<file path="src/rtl/fp_div_seq.sv">
// rtl/fp_div_seq.sv - sequenced single-precision divider computing a * (1/b)
//
// Computes a / b in two steps over one external reciprocal unit and one
// external FP multiplier, each treated as a multicycle combinational path.
//
// Ports:
//   clk, rst_n            clock, asynchronous active-low reset
//   flush                 synchronous abort of any in-flight operation
//   in_valid/in_ready     operand handshake; in_a dividend, in_b divisor
//   out_valid/out_ready   result handshake; out_bits quotient, out_flags
//                         merged exception flags {NV, DZ, OF, UF, NX}
//   busy                  high whenever an operation is in flight or held
//   recip_in/recip_out    operand to / result from the reciprocal unit
//   recip_flags           reciprocal-unit exception flags
//   mul_a/mul_b/mul_out   operands to / product from the multiplier
//   mul_flags             multiplier exception flags
module fp_div_seq #(
  parameter int RECIP_CYCLES = 2,
  parameter int MUL_CYCLES   = 1,
  parameter int CNT_W        = 4
) (
  input  logic        clk,
  input  logic        rst_n,
  input  logic        flush,
  input  logic        in_valid,
  output logic        in_ready,
  input  logic [31:0] in_a,
  input  logic [31:0] in_b,
  output logic        out_valid,
  input  logic        out_ready,
  output logic [31:0] out_bits,
  output logic [4:0]  out_flags,
  output logic        busy,
  output logic [31:0] recip_in,
  input  logic [31:0] recip_out,
  input  logic [4:0]  recip_flags,
  output logic [31:0] mul_a,
  output logic [31:0] mul_b,
  input  logic [31:0] mul_out,
  input  logic [4:0]  mul_flags
);

  // Flag bit positions
  localparam int F_INEXACT        = 0;
  localparam int F_UNDERFLOW      = 1;
  localparam int F_OVERFLOW       = 2;
  localparam int F_DIVIDE_BY_ZERO = 3;
  localparam int F_INVALID        = 4;

  localparam logic [CNT_W-1:0] RECIP_LOAD = CNT_W'(RECIP_CYCLES - 1);
  localparam logic [CNT_W-1:0] MUL_LOAD   = CNT_W'(MUL_CYCLES - 1);

  typedef enum logic [1:0] {IDLE, RECIP, MUL, DONE} state_t;

  state_t             state, state_nxt;
  logic [CNT_W-1:0]   cnt, cnt_nxt;
  logic [31:0]        a_reg, a_nxt;
  logic [31:0]        b_reg, b_nxt;
  logic [31:0]        r_reg, r_nxt;
  logic [4:0]         rf_reg, rf_nxt;
  logic [31:0]        res_bits, res_bits_nxt;
  logic [4:0]         res_flags, res_flags_nxt;

  // 0/0 reports invalid only; x/0 is an exact infinity even if the
  // multiply step reported rounding on the infinite operand.
  function automatic logic [4:0] merge_flags(input logic [4:0] rf, input logic [4:0] mf);
    logic [4:0] m;
    m = rf | mf;
    if (m[F_INVALID])         m[F_DIVIDE_BY_ZERO] = 1'b0;
    if (rf[F_DIVIDE_BY_ZERO]) m[F_INEXACT]        = 1'b0;
    return m;
  endfunction

  always_comb begin
    state_nxt     = state;
    cnt_nxt       = cnt;
    a_nxt         = a_reg;
    b_nxt         = b_reg;
    r_nxt         = r_reg;
    rf_nxt        = rf_reg;
    res_bits_nxt  = res_bits;
    res_flags_nxt = res_flags;
    if (flush) begin
      state_nxt = IDLE;
      cnt_nxt   = '0;
    end else begin
      case (state)
        IDLE: begin
          if (in_valid) begin
            a_nxt     = in_a;
            b_nxt     = in_b;
            cnt_nxt   = RECIP_LOAD;
            state_nxt = RECIP;
          end
        end
        RECIP: begin
          if (cnt != '0) begin
            cnt_nxt = cnt - 1'b1;
          end else begin
            r_nxt     = recip_out;
            rf_nxt    = recip_flags;
            cnt_nxt   = MUL_LOAD;
            state_nxt = MUL;
          end
        end
        MUL: begin
          if (cnt != '0) begin
            cnt_nxt = cnt - 1'b1;
          end else begin
            res_bits_nxt  = mul_out;
            res_flags_nxt = merge_flags(rf_reg, mul_flags);
            state_nxt     = DONE;
          end
        end
        DONE: begin
          if (out_ready) state_nxt = IDLE;
        end
        default: state_nxt = IDLE;
      endcase
    end
  end

  always_ff @(posedge clk or negedge rst_n) begin
    if (!rst_n) begin
      state     <= IDLE;
      cnt       <= '0;
      a_reg     <= '0;
      b_reg     <= '0;
      r_reg     <= '0;
      rf_reg    <= '0;
      res_bits  <= '0;
      res_flags <= '0;
    end else begin
      state     <= state_nxt;
      cnt       <= cnt_nxt;
      a_reg     <= a_nxt;
      b_reg     <= b_nxt;
      r_reg     <= r_nxt;
      rf_reg    <= rf_nxt;
      res_bits  <= res_bits_nxt;
      res_flags <= res_flags_nxt;
    end
  end

  assign in_ready  = (state == IDLE);
  assign out_valid = (state == DONE);
  assign busy      = (state != IDLE);
  assign out_bits  = res_bits;
  assign out_flags = res_flags;
  assign recip_in  = b_reg;
  assign mul_a     = a_reg;
  assign mul_b     = r_reg;

endmodule

</file>
<file path="config.mk">
export PLATFORM = ihp-sg13g2
export DESIGN_NAME = fp_div_seq
export DESIGN_NICKNAME = d
export VERILOG_FILES = /design/src/rtl/fp_div_seq.sv
export SDC_FILE = /design/constraint.sdc
export NUM_CORES = 1
export LEC_CHECK = 0
export BUFFER_PORTS_ARGS = -buffer_cell sg13g2_buf_2
export CORE_MARGIN = 18
export CORE_UTILIZATION = 45
export CTS_BUF_LIST = sg13g2_buf_16
export DETAILED_ROUTE_END_ITERATION = 7
export PLACE_DENSITY_LB_ADDON = 0.05
export REMOVE_ABC_BUFFERS = 1
export SLEW_MARGIN = 10
export SYNTH_ARGS = -nofsm -noshare
export SYNTH_HDL_FRONTEND = slang
export SYNTH_SLANG_ARGS = --single-unit
</file>
<file path="constraint.sdc">
create_clock -name clk -period 3.3 [get_ports clk]
set_input_delay 0.165 -clock clk [delete_from_list [all_inputs] [get_ports clk]]
set_output_delay 0.165 -clock clk [all_outputs]
set_load 0.01 [all_outputs]
</file>
* Word level (Yosys, flattened, before mapping)
Index checks and enable logic that the tools add are counted.
** Word-level totals
- Bits in registers :: 144
- Bits of input ports :: 143
- Output and inout bits :: 136
- Word-level logic and storage cells :: 42
** Operators by class
- Add/subtract/negate cells :: 1
- Equal/unequal tests :: 8
- Multiplexer cells :: 13
- Bitwise operators :: 3
- Reduce and logical (&&, ||, !) cells :: 9
** Operator list (number)
- 2-to-1 mux 4 bit :: 4
- != test 3 bit (second input constant) :: 4
- case mux 4 bit (3 select lines) :: 1
- AND reduction 3 bit :: 4
- 2-to-1 mux 2 bit :: 5
- case mux 2 bit (4 select lines) :: 1
- nonzero test 4 bit :: 2
- bitwise OR 5 bit :: 1
- equality test 2 bit (second input constant) :: 2
- AND reduction 4 bit :: 1
- subtractor 4 x 1 -> 4 bit (second input constant) :: 1
- != test 3 x 2 -> 1 bit (second input constant) :: 1
- equality test 2 x 1 -> 1 bit (second input constant) :: 1
- logical NOT 2 bit :: 1
- 2-to-1 mux 1 bit :: 2
- inverter 1 bit :: 2
- nonzero test 2 bit :: 1

* Longest topological paths before layout
Gate-level depths: netlist of the first run.
- Word-level depth :: 4
- Depth in mapped cells :: 7

* Worst setup path before layout of the first run
No wires, ideal clock.
- Kind :: reg-to-reg
- Start point :: register cnt[0]
- End point :: register r_reg[10] (netlist: mul_b[10])
- Setup time :: 0.122 ns
- Data arrival time :: 1.040 ns
- Data required time :: 3.178 ns
- Path slack :: 2.138 ns
- Stages on the path, launching flop included :: 7
- Cells stage by stage :: dfrbpq_1 > nor4_2 > nand3b_1 > nor2_2 > buf_8 > buf_16 > mux2_1
** On the way
- Longest elaborated chain between the ends :: 3
** RTL lines
- start: declaration :: RTL line 56 : logic [CNT_W-1:0] cnt, cnt_nxt;
- start signal: assignment :: RTL line 135 : cnt <= cnt_nxt;
- nonzero test 4 bit :: RTL line 97 : if (cnt != '0) begin
- inverter 1 bit (no source line)
- AND reduction 3 bit (no source line)
- end signal: assignment :: RTL line 138 : r_reg <= r_nxt;
- end: declaration :: RTL line 59 : logic [31:0] r_reg, r_nxt;
No other way between the ends.
A chain may end at the register's enable or synchronous reset.

* Final worst setup path of the first run
- Start point :: register cnt[0]
- End point :: register res_bits[6] (netlist: out_bits[6])
** On the way
- Longest elaborated chain between the ends :: 3
** RTL lines
- nonzero test 4 bit :: RTL line 107 : if (cnt != '0) begin
- inverter 1 bit (no source line)
- AND reduction 3 bit (no source line)
- end signal: assignment :: RTL line 140 : res_bits <= res_bits_nxt;
- end: declaration :: RTL line 61 : logic [31:0] res_bits, res_bits_nxt;
No other way between the ends.

==> metrics.txt, run 1 <==
# TYPE chip_impl_metric gauge
chip_impl_info{name="yosys_most_used_dff",value="dfrbpq_1"} 1
chip_impl_metric{name="rows",unit=""} 39
chip_impl_metric{name="period_share",unit="%"} 54.2
chip_impl_info{name="worst_path_max_delay_cell",value="nand3_1"} 1
chip_impl_metric{name="first_global_vias",unit=""} 4516
chip_impl_info{name="layout.cells.most_common_list",value="buf_2, dfrbpq_1, mux2_1"} 1
chip_impl_metric{name="htree_num_levels",unit=""} 5
chip_impl_metric{name="hold_path_depth",unit=""} 3
chip_impl_metric{name="insertion_delay",unit="ps"} 280
chip_impl_metric{name="port-buffer-count",unit=""} 278
chip_impl_metric{name="layout-drive-gt1-share",unit="%"} 46.0
chip_impl_metric{name="reg2regPathDepth",unit=""} 6
chip_impl_metric{name="floorplan.core_area",unit="mm^2"} 0.0224
chip_impl_metric{name="ant_nets",unit=""} 0
chip_impl_metric{name="worst_slew_pin_slew",unit="ps"} 339
chip_impl_metric{name="stdcell_count",unit=""} 730
chip_impl_metric{name="cellPowerDensity",unit="mW/mm^2"} 558
chip_impl_metric{name="cts.sink_count",unit=""} 144
chip_impl_info{name="setup_crit_start_kind",value="flop"} 1
chip_impl_metric{name="dr.pass1.iters",unit=""} 4
chip_impl_info{name="timing.critical_path.to_type",value="flop"} 1
chip_impl_metric{name="setup_tns",unit="ps"} 0
chip_impl_metric{name="max_slew_margin",unit="%"} 86.5
chip_impl_info{name="critical_path.startpoint",value="cnt[0]"} 1
chip_impl_metric{name="dpl.cell_count",unit=""} 665
chip_impl_metric{name="drt_iter0_markers",unit=""} 146
chip_impl_metric{name="netlist_area",unit="mm^2"} 0.0104
chip_impl_info{name="min_path_type",value="input pin to flop"} 1
chip_impl_metric{name="synth_sequential_area_ratio",unit="%"} 67.9
chip_impl_metric{name="ios",unit=""} 279
chip_impl_metric{name="nets",unit=""} 859
chip_impl_metric{name="critical_path_arrival",unit="ps"} 1950
chip_impl_metric{name="hold_buffers",unit=""} 0
chip_impl_info{name="rsz0062_at_grt",value="false"} 1
chip_impl_info{name="timing.rr.end",value="out_bits[6]"} 1
chip_impl_metric{name="netlist-cell-type-count",unit=""} 28
chip_impl_metric{name="finalWirelength",unit="um"} 24300
chip_impl_metric{name="num_vias",unit=""} 4021
chip_impl_metric{name="synth-seq-cells",unit=""} 144
chip_impl_metric{name="cts-root-to-sink-buffers",unit=""} 3
chip_impl_info{name="cp_cell_sequence",value="nor4_2, nand3_1, buf_1, buf_1, buf_1, mux2_1"} 1
chip_impl_metric{name="chipWidth",unit="um"} 188
chip_impl_metric{name="total_gr_overflow",unit=""} 0
chip_impl_metric{name="final.setup_skew",unit="ps"} 3.40
chip_impl_metric{name="initial_core_util",unit="%"} 46.4
chip_impl_info{name="crit_end",value="out_bits[6]"} 1
chip_impl_metric{name="utilization",unit="%"} 68.1
chip_impl_metric{name="diodes_inserted",unit=""} 0
chip_impl_metric{name="timing_max_transition_violations_final",unit=""} 0
chip_impl_metric{name="drc",unit=""} 0
chip_impl_metric{name="path_depth",unit=""} 6
chip_impl_info{name="cts-root-buf",value="buf_16"} 1
chip_impl_metric{name="timing_hold_violations_final",unit=""} 0
chip_impl_metric{name="timing.final.setup_violations",unit=""} 0
chip_impl_info{name="tritoncts",value="done"} 1
chip_impl_metric{name="cts_repair_resize_count",unit=""} 0
chip_impl_metric{name="worstPathBufferInverterCount",unit=""} 3
chip_impl_metric{name="worstPathRequired",unit="ps"} 3470
chip_impl_metric{name="crit_path_max_fanout",unit=""} 8
chip_impl_info{name="critical-path-top-cell-by-count",value="buf_1"} 1
chip_impl_metric{name="tapcells",unit=""} 0
chip_impl_metric{name="grt_max_degree",unit=""} 17
chip_impl_metric{name="detailed_place_hpwl",unit="um"} 19400
chip_impl_metric{name="finalCriticalPeriod",unit="ps"} 1790
chip_impl_metric{name="synth.yosys.warnings",unit=""} 1
chip_impl_metric{name="cts_setup_buffers",unit=""} 0
chip_impl_metric{name="timing.max_cap.violations",unit=""} 0
chip_impl_metric{name="grt_util_all_layers",unit="%"} 9.12
chip_impl_info{name="cell_type_group_with_the_largest_total_delay_on_the_critical_path",value="simple AND/OR/NAND/NOR gates"} 1
chip_impl_metric{name="peakVddDrop",unit="mV"} 7.73
chip_impl_metric{name="max_freq",unit="MHz"} 559
chip_impl_info{name="critical_path.reg2reg.startpoint",value="cnt[0]"} 1
chip_impl_metric{name="avgSynthCellArea",unit="um^2"} 28.8
chip_impl_info{name="violations",value="fanout limit"} 1
chip_impl_metric{name="clk_pin_slew_worst_paths",unit="ps"} 20
chip_impl_info{name="final_common_cell",value="buf_2"} 1
chip_impl_metric{name="setup.reg_to_reg.worst_slack",unit="ps"} 1510
chip_impl_metric{name="max_stage_delay",unit="ps"} 360
chip_impl_metric{name="area_growth",unit="%"} 46.6
chip_impl_metric{name="viasPerCell",unit=""} 5.51
chip_impl_metric{name="post_synth_inst_count",unit=""} 360
chip_impl_info{name="outcome",value="finished with violations"} 1
chip_impl_metric{name="place_congestion",unit=""} 0.592
chip_impl_metric{name="grt_first_pass_wirelength",unit="um"} 35600
chip_impl_metric{name="die_height",unit="um"} 188
chip_impl_metric{name="floorplan.die_area",unit="mm^2"} 0.0353
chip_impl_info{name="path_class",value="flop to flop"} 1
chip_impl_metric{name="cts_made_buffers",unit=""} 49
chip_impl_metric{name="antenna_violations_before_repair",unit=""} 0
chip_impl_metric{name="drv_fanout",unit=""} 1
chip_impl_metric{name="leak_pwr",unit="nW"} 602
chip_impl_metric{name="routedWlPerCell",unit="um"} 33.3
==> metrics by stage <==
step                area (um^2)  power [mW]  setup slack, ps  hold WS [ps]
finish                    15200        8.50             1510          60.7
global route              15200        8.81             1320          42.9
CTS                       15200        8.56             1500          44.8
detailed placement        12900        5.63             1500           271
global placement          12900        5.61             1570           268
floorplan                 10100        4.73             1100           218
==> area by class of cell <==
class,count,area [um^2]
clock buffer,49,2220
clock inverter,16,87.1
fill,974,7130
inverter,9,49.0
multi-input combinational,188,2960
sequential,144,7050
timing repair buffer,324,2860
==> synthesized netlist by cell type (3+ instances only) <==
library cell / n / area [um^2]
nand2_1: 5 / 36.3
mux2_2: 7 / 140
nand3_1: 5 / 45.4
o21ai_1: 5 / 45.4
nor2_1: 6 / 43.5
nor2b_1: 3 / 27.2
buf_1: 9 / 65.3
inv_1: 9 / 49.0
nand4_1: 3 / 32.7
dfrbpq_1: 144 / 7050
mux2_1: 126 / 2290
or2_1: 4 / 36.3
buf_4: 3 / 43.5
a221oi_1: 3 / 43.5
buf_16: 3 / 136
nand2b_1: 3 / 27.2
nor3_1: 5 / 45.4
a21oi_1: 5 / 45.4
buf_8: 3 / 70.8
==> cell families (layout without fill, tap and decap cells) <==
group,Yosys count,count (layout),share of synthesized area (%)
buffers and inverters,28,398,3.60
XOR/XNOR,1,1,0.140
multiplexers,133,133,23.4
AO/OA/AOI/OAI,15,15,1.52
flip-flops,144,144,67.9
AND/OR/NAND/NOR,39,39,3.46
==> power breakdown <==
group | switching (mW) | internal, mW | total [mW]
Clock | 0.734 | 2.16 | 2.90
Sequential | 0.293 | 3.54 | 3.83
Combinational | 0.761 | 1.01 | 1.77
==> layer usage <==
metal / routed length [um] / vias up / GRT usage (%)
Metal1: - / 2121 / -
Metal3: 11300 / 14 / 15.1
Metal5: 0 / - / 0
Metal2: 12900 / 1886 / 22.1
Metal4: 74 / 0 / 0
==> worst min-delay path: stages <==
cell and delay [ps]:
buf_2 50, nor3_1 30, a21oi_1 30
==> how the worst min path moves through the flow <==
stage | startpoint | to | slack [ps]
6_report | mul_flags[2] | out_flags[2] | 60
3_3_place_gp | cnt[3] | cnt[3] | 270
3_5_place_dp | cnt[3] | cnt[3] | 270
5_1_grt | in_a[11] | mul_a[11] | 40
2_1_floorplan | flush | state[1] | 220
4_1_cts | mul_flags[2] | out_flags[2] | 40
Note: power is estimated with default switching activity, not from simulation.
==> run 2: changes to the inputs <==
- clock period: 3.3 -> 1.79 ns (I/O delays scaled with it)
==> metrics.txt, run 2 (synthesis gave the netlist of run 1 again) <==
# TYPE chip_impl_metric gauge
chip_impl_metric{name="groute.layer.metal4.usage",unit="%"} 0.213
chip_impl_info{name="violations",value="fanout limit"} 1
chip_impl_metric{name="drc",unit=""} 0
chip_impl_metric{name="utilization",unit="%"} 77.4
chip_impl_metric{name="antenna_violations_before_repair",unit=""} 0
chip_impl_info{name="path_class",value="flop to flop"} 1
chip_impl_metric{name="cellPowerDensity",unit="mW/mm^2"} 923
chip_impl_metric{name="rows",unit=""} 39
chip_impl_metric{name="dpl.cell_count",unit=""} 674
chip_impl_metric{name="postPlaceCellArea",unit="mm^2"} 0.0130
chip_impl_metric{name="dr.pass1.iters",unit=""} 4
chip_impl_metric{name="nets",unit=""} 990
chip_impl_metric{name="final.setup_skew",unit="ps"} 6.99
chip_impl_metric{name="grt_first_pass_wirelength",unit="um"} 40700
chip_impl_metric{name="p_total",unit="mW"} 16.0
chip_impl_metric{name="use_metal3",unit="%"} 16.0
chip_impl_metric{name="worstPathRequired",unit="ps"} 1950
chip_impl_metric{name="routedWlPerCell",unit="um"} 33.0
chip_impl_info{name="rsz0062_at_grt",value="false"} 1
chip_impl_metric{name="drv_fanout",unit=""} 1
chip_impl_metric{name="cts_made_buffers",unit=""} 49
chip_impl_metric{name="clk_pin_slew_worst_paths",unit="ps"} 20
chip_impl_info{name="min_path_type",value="input pin to flop"} 1
chip_impl_metric{name="tapcells",unit=""} 0
chip_impl_metric{name="port-buffer-count",unit=""} 278
chip_impl_metric{name="first_global_vias",unit=""} 5130
chip_impl_metric{name="peakVddDrop",unit="mV"} 10.3
chip_impl_metric{name="floorplan.core_area",unit="mm^2"} 0.0224
chip_impl_metric{name="ant_nets",unit=""} 0
chip_impl_metric{name="timing_max_transition_violations_final",unit=""} 0
chip_impl_metric{name="chipWidth",unit="um"} 188
chip_impl_metric{name="finalCriticalPeriod",unit="ps"} 1370
chip_impl_metric{name="grt_use_metal2",unit="%"} 26.1
chip_impl_info{name="layout.cells.most_common_list",value="buf_2, dfrbpq_1, mux2_1"} 1
chip_impl_metric{name="grt_util_all_layers",unit="%"} 10.3
chip_impl_metric{name="floorplan.die_area",unit="mm^2"} 0.0353
chip_impl_metric{name="diodes_inserted",unit=""} 0
chip_impl_info{name="setup_crit_start_kind",value="flop"} 1
chip_impl_info{name="timing.critical_path.to_type",value="flop"} 1
chip_impl_metric{name="area_growth",unit="%"} 66.6
chip_impl_metric{name="timing.final.setup_violations",unit=""} 0
chip_impl_info{name="outcome",value="finished with violations"} 1
chip_impl_metric{name="cts.sink_count",unit=""} 144
chip_impl_metric{name="detailed_place_hpwl",unit="um"} 19700
chip_impl_metric{name="cts_setup_buffers",unit=""} 0
chip_impl_metric{name="place_congestion",unit=""} 0.602
chip_impl_metric{name="cts_repair_resize_count",unit=""} 0
chip_impl_info{name="tritoncts",value="done"} 1
chip_impl_metric{name="period_share",unit="%"} 76.8
chip_impl_metric{name="initial_core_util",unit="%"} 46.4
chip_impl_metric{name="timing_hold_violations_final",unit=""} 0
chip_impl_info{name="cts-root-buf",value="buf_16"} 1
chip_impl_metric{name="total_gr_overflow",unit=""} 0
chip_impl_metric{name="ios",unit=""} 279
chip_impl_metric{name="grt_max_degree",unit=""} 17
chip_impl_metric{name="leak_pwr",unit="nW"} 527
chip_impl_metric{name="critical_path_arrival",unit="ps"} 1530
chip_impl_metric{name="die_height",unit="um"} 188
chip_impl_metric{name="worst_slew_pin_slew",unit="ps"} 322
chip_impl_metric{name="layout-drive-gt1-share",unit="%"} 39.6
chip_impl_info{name="final_common_cell",value="buf_2"} 1
chip_impl_metric{name="max_slew_margin",unit="%"} 87.1
chip_impl_metric{name="max_freq",unit="MHz"} 728
chip_impl_metric{name="cts-root-to-sink-buffers",unit=""} 3
chip_impl_metric{name="viasPerCell",unit=""} 5.44
chip_impl_metric{name="hold_ws",unit="ps"} 14.0
chip_impl_metric{name="htree_num_levels",unit=""} 5
chip_impl_metric{name="num_vias",unit=""} 4686
chip_impl_metric{name="insertion_delay",unit="ps"} 280
chip_impl_metric{name="finish.instance_area",unit="mm^2"} 0.0173
chip_impl_metric{name="crit_path_max_fanout",unit=""} 8
chip_impl_metric{name="drt_iter0_markers",unit=""} 211
chip_impl_metric{name="timing.max_cap.violations",unit=""} 0
chip_impl_metric{name="finalWirelength",unit="um"} 28400
chip_impl_metric{name="stdcell_count",unit=""} 861
chip_impl_info{name="globalRoute.busiestLayer",value="Metal2"} 1
-- run 2: cell types whose count changed in the layout (fill, tap and decap cells not counted), sizes merged --
| cell | before | now |
|---|---|---|
| buf | 373 | 382 |
| dlygate4sd3 | 0 | 122 |
-- run 2: worst paths after layout --
kind / slack (ps) / end / startpoint / depth (start not counted)
worst max register to register: 420 / mul_b[19] / cnt[0] / 5
worst min register to register: 280 / cnt[3] / cnt[3] / 2
min in group asynchronous: 70 / recip_in[1] / rst_n / 1
worst max-delay path: 420 / mul_b[19] / cnt[0] / 5
worst min-delay path: 10 / mul_b[19] / recip_out[19] / 2
max in group asynchronous: 1070 / mul_a[24] / rst_n / 4
-- run 2: metal layers --
| layer | wire [um] | share of wire [%] |
|---|---|---|
| Metal5 | 0 | 0 |
| Metal4 | 411 | 1.4 |
| Metal3 | 12400 | 43 |
| Metal2 | 15600 | 55 |
-- run 2: cell type report --
type / count / area, um^2
multi-input cells: 188 / 2960
fillers: 786 / 5050
inverters: 9 / 49.0
flip-flops and latches: 144 / 7050
clock inverters: 16 / 87.1
repair buffers: 455 / 4940
clock buffers: 49 / 2220
-- run 2: power breakdown --
part           internal, mW  switching [mW]  total [mW]
logic                  2.03            1.51        3.53
clock network          3.99            1.37        5.35
registers              6.52           0.563        7.08
-- run 2: repair_timing --
item / 4_1_cts / 5_1_grt
hold buffers: 111 / 11
setup endpoints to repair: 0 / 0
hold endpoints to repair: 111 / 11
-- run 2: per-stage QoR --
stage	setup TNS, ps	worst slack [ps]
floorplan	-39790	-415
global placement	0	442
detailed placement	0	425
CTS	0	425
global route	0	306
finish	0	416
-- run 2: critical path: stages (launching register included) --
cell and delay [ps]:
dfrbpq_1 220, nor4_2 200, nand3b_1 160, nor2_2 210
buf_1 250, mux2_1 210
==> run 3: changes to the inputs <==
- CORE_UTILIZATION: 45 -> 43
- clock period: 1.79 -> 1.1 ns (I/O delays scaled with it)
==> metrics.txt, run 3 (synthesis gave the netlist of run 1 again) <==
# TYPE chip_impl_metric gauge
chip_impl_metric{name="antenna_violations_before_repair",unit=""} 0
chip_impl_metric{name="layout-drive-gt1-share",unit="%"} 41.9
chip_impl_metric{name="dpl.cell_count",unit=""} 685
chip_impl_metric{name="dr_wl_metal3",unit="um"} 12500
chip_impl_info{name="timing.rr.end",value="mul_b[2]"} 1
chip_impl_metric{name="grt_max_degree",unit=""} 17
chip_impl_metric{name="final.fill_count",unit=""} 784
chip_impl_info{name="cell_type_group_with_the_largest_total_delay_on_the_critical_path",value="simple AND/OR/NAND/NOR gates"} 1
chip_impl_metric{name="clk_pin_slew_worst_paths",unit="ps"} 20
chip_impl_metric{name="wl_metal4",unit="um"} 388
chip_impl_info{name="worst_path_max_delay_cell",value="dfrbpq_2"} 1
chip_impl_info{name="critical_path.reg2reg.startpoint",value="cnt[3]"} 1
chip_impl_metric{name="comb_power_share",unit="%"} 23.7
chip_impl_metric{name="worstPathBufferInverterCount",unit=""} 2
chip_impl_info{name="setup_crit_start_kind",value="flop"} 1
chip_impl_metric{name="drv_fanout",unit=""} 1
chip_impl_metric{name="viasPerCell",unit=""} 5.41
chip_impl_info{name="path_class",value="flop to flop"} 1
chip_impl_metric{name="max_slew_margin",unit="%"} 89.4
chip_impl_metric{name="postPlaceCellArea",unit="mm^2"} 0.0133
chip_impl_info{name="final_common_cell",value="buf_2"} 1
chip_impl_metric{name="ios",unit=""} 279
chip_impl_metric{name="cts_made_buffers",unit=""} 49
chip_impl_metric{name="max_freq",unit="MHz"} 906
chip_impl_metric{name="critical_path_arrival",unit="ps"} 1260
chip_impl_metric{name="place_congestion",unit=""} 0.578
chip_impl_metric{name="timing_hold_violations_final",unit=""} 0
chip_impl_metric{name="cellPowerDensity",unit="mW/mm^2"} 1470
chip_impl_metric{name="clock_share_of_power",unit="%"} 32.9
chip_impl_info{name="min_path_type",value="input pin to async pin"} 1
chip_impl_metric{name="utilization",unit="%"} 77.0
chip_impl_metric{name="timing.final.setup_violations",unit=""} 6
chip_impl_info{name="outcome",value="finished with violations"} 1
chip_impl_metric{name="detailed_place_hpwl",unit="um"} 19500
chip_impl_metric{name="die_height",unit="um"} 191
chip_impl_info{name="timing.critical_path.to_type",value="flop"} 1
chip_impl_metric{name="grt_util_all_layers",unit="%"} 10.5
chip_impl_metric{name="worstPathRequired",unit="ps"} 1260
chip_impl_metric{name="grt_first_pass_wirelength",unit="um"} 42700
chip_impl_metric{name="cts.sink_count",unit=""} 144
chip_impl_metric{name="timing_max_transition_violations_final",unit=""} 0
chip_impl_metric{name="floorplan.core_area",unit="mm^2"} 0.0234
chip_impl_metric{name="tapcells",unit=""} 0
chip_impl_metric{name="dr.pass1.iters",unit=""} 4
chip_impl_metric{name="final.setup_skew",unit="ps"} 6.17
chip_impl_metric{name="crit_path_max_fanout",unit=""} 7
chip_impl_metric{name="finalCriticalPeriod",unit="ps"} 1100
chip_impl_metric{name="max_stage_delay",unit="ps"} 180
chip_impl_metric{name="diodes_inserted",unit=""} 0
chip_impl_metric{name="nets",unit=""} 1029
chip_impl_metric{name="internal-power",unit="mW"} 20.8
chip_impl_metric{name="finish.instance_area",unit="mm^2"} 0.0180
chip_impl_metric{name="routedLengthmetal2",unit="um"} 16300
chip_impl_metric{name="period_share",unit="%"} 100
chip_impl_info{name="layout.cells.most_common_list",value="buf_2, dfrbpq_1, dlygate4sd3_1"} 1
chip_impl_metric{name="net_switching_power",unit="mW"} 5.78
chip_impl_metric{name="rows",unit=""} 40
chip_impl_metric{name="drc",unit=""} 0
chip_impl_metric{name="insertion_delay",unit="ps"} 290
chip_impl_metric{name="initial_core_util",unit="%"} 44.3
chip_impl_metric{name="area_growth",unit="%"} 73.8
chip_impl_metric{name="reg2regPathDepth",unit=""} 6
chip_impl_metric{name="power_switching_share",unit="%"} 21.7
chip_impl_metric{name="total_gr_overflow",unit=""} 0
chip_impl_metric{name="timing.final.ws_setup",unit="ps"} -3.44
chip_impl_metric{name="path_depth",unit=""} 6
chip_impl_metric{name="floorplan.die_area",unit="mm^2"} 0.0366
chip_impl_metric{name="finalWirelength",unit="um"} 29300
chip_impl_metric{name="first_global_vias",unit=""} 5341
chip_impl_metric{name="chipWidth",unit="um"} 191
chip_impl_metric{name="ant_nets",unit=""} 0
chip_impl_metric{name="seqPwrFrac",unit="%"} 43.4
chip_impl_metric{name="port-buffer-count",unit=""} 278
chip_impl_metric{name="stdcell_count",unit=""} 900
chip_impl_metric{name="htree_num_levels",unit=""} 5
chip_impl_metric{name="timing.max_cap.violations",unit=""} 0
chip_impl_info{name="tritoncts",value="done"} 1
chip_impl_metric{name="cts-root-to-sink-buffers",unit=""} 3
chip_impl_metric{name="worst_slew_pin_slew",unit="ps"} 266
chip_impl_info{name="rsz0062_at_grt",value="true"} 1
chip_impl_metric{name="peakVddDrop",unit="mV"} 22.2
chip_impl_info{name="cts-root-buf",value="buf_16"} 1
chip_impl_metric{name="setup.reg_to_reg.worst_slack",unit="ps"} -3
chip_impl_info{name="cp_cell_sequence",value="nor4_2, nand3b_1, nor2_2, buf_8, buf_1, mux2_1"} 1
chip_impl_metric{name="leak_pwr",unit="nW"} 572
chip_impl_metric{name="drt_iter0_markers",unit=""} 261
chip_impl_metric{name="routedWlPerCell",unit="um"} 32.5
chip_impl_metric{name="setup_tns",unit="ps"} -12.0
chip_impl_metric{name="num_vias",unit=""} 4870
chip_impl_info{name="violations",value="fanout limit, setup timing"} 1
==> run 3: worst max-delay path by stage <==
stage | start | to | slack (ps)
6_report | cnt[3] | mul_b[2] | -3
5_1_grt | cnt[0] | mul_b[25] | -100
4_1_cts | cnt[3] | mul_b[2] | -20
3_5_place_dp | cnt[1] | mul_b[22] | -20
3_3_place_gp | cnt[0] | mul_b[3] | 1
2_1_floorplan | cnt[0] | out_flags[0] | -1100
==> run 3: metrics by stage <==
step	hold WS (ps)	setup WS, ps	total power, mW
finish	32.8	-3.44	26.6
global route	30.9	-104	27.5
CTS	5.95	-18.0	26.3
detailed placement	239	-15.9	17.1
global placement	237	1.33	17.0
floorplan	108	-1100	14.2
==> run 3: area by class of cell <==
cell class                 count  area (um^2)  area share, %
multi-input combinational    188         2970           16.5
clock buffer                  49         2220           12.3
clock inverter                16         87.1          0.483
sequential                   144         7060           39.1
timing repair buffer         494         5660           31.4
inverter                       9         49.0          0.271
==> run 3: power groups by stage <==
stage          clock, mW  combinational (mW)  sequential, mW
2_1_floorplan          0                2.34            11.9
3_3_place_gp           0                5.57            11.5
3_5_place_dp           0                5.60            11.5
4_1_cts             8.79                6.00            11.5
5_1_grt             9.05                6.71            11.8
6_report            8.75                6.29            11.5
==> run 3: per-layer routing <==
| layer | global-route usage (%) | part of all wire [%] |
|---|---|---|
| Metal2 | 27.2 | 56 |
| Metal3 | 16.1 | 43 |
| Metal4 | 0.0975 | 1.3 |
| Metal5 | 0 | 0.21 |
==> run 3: what timing repair did <==
item	4_1_cts	5_1_grt
setup buffers	4	8
gates resized for setup	3	14
hold buffers	138	0
endpoints found under the setup margin	16	110
endpoints found under the hold margin	138	0
pin swaps	3	4
==> run 3: worst register-to-register path, stage delays in order, from the launching register on <==
cell      delay, ps
dfrbpq_2        180
nor4_2          150
nand3b_1        150
nor2_2          120
buf_8           120
buf_1            80
mux2_1          170
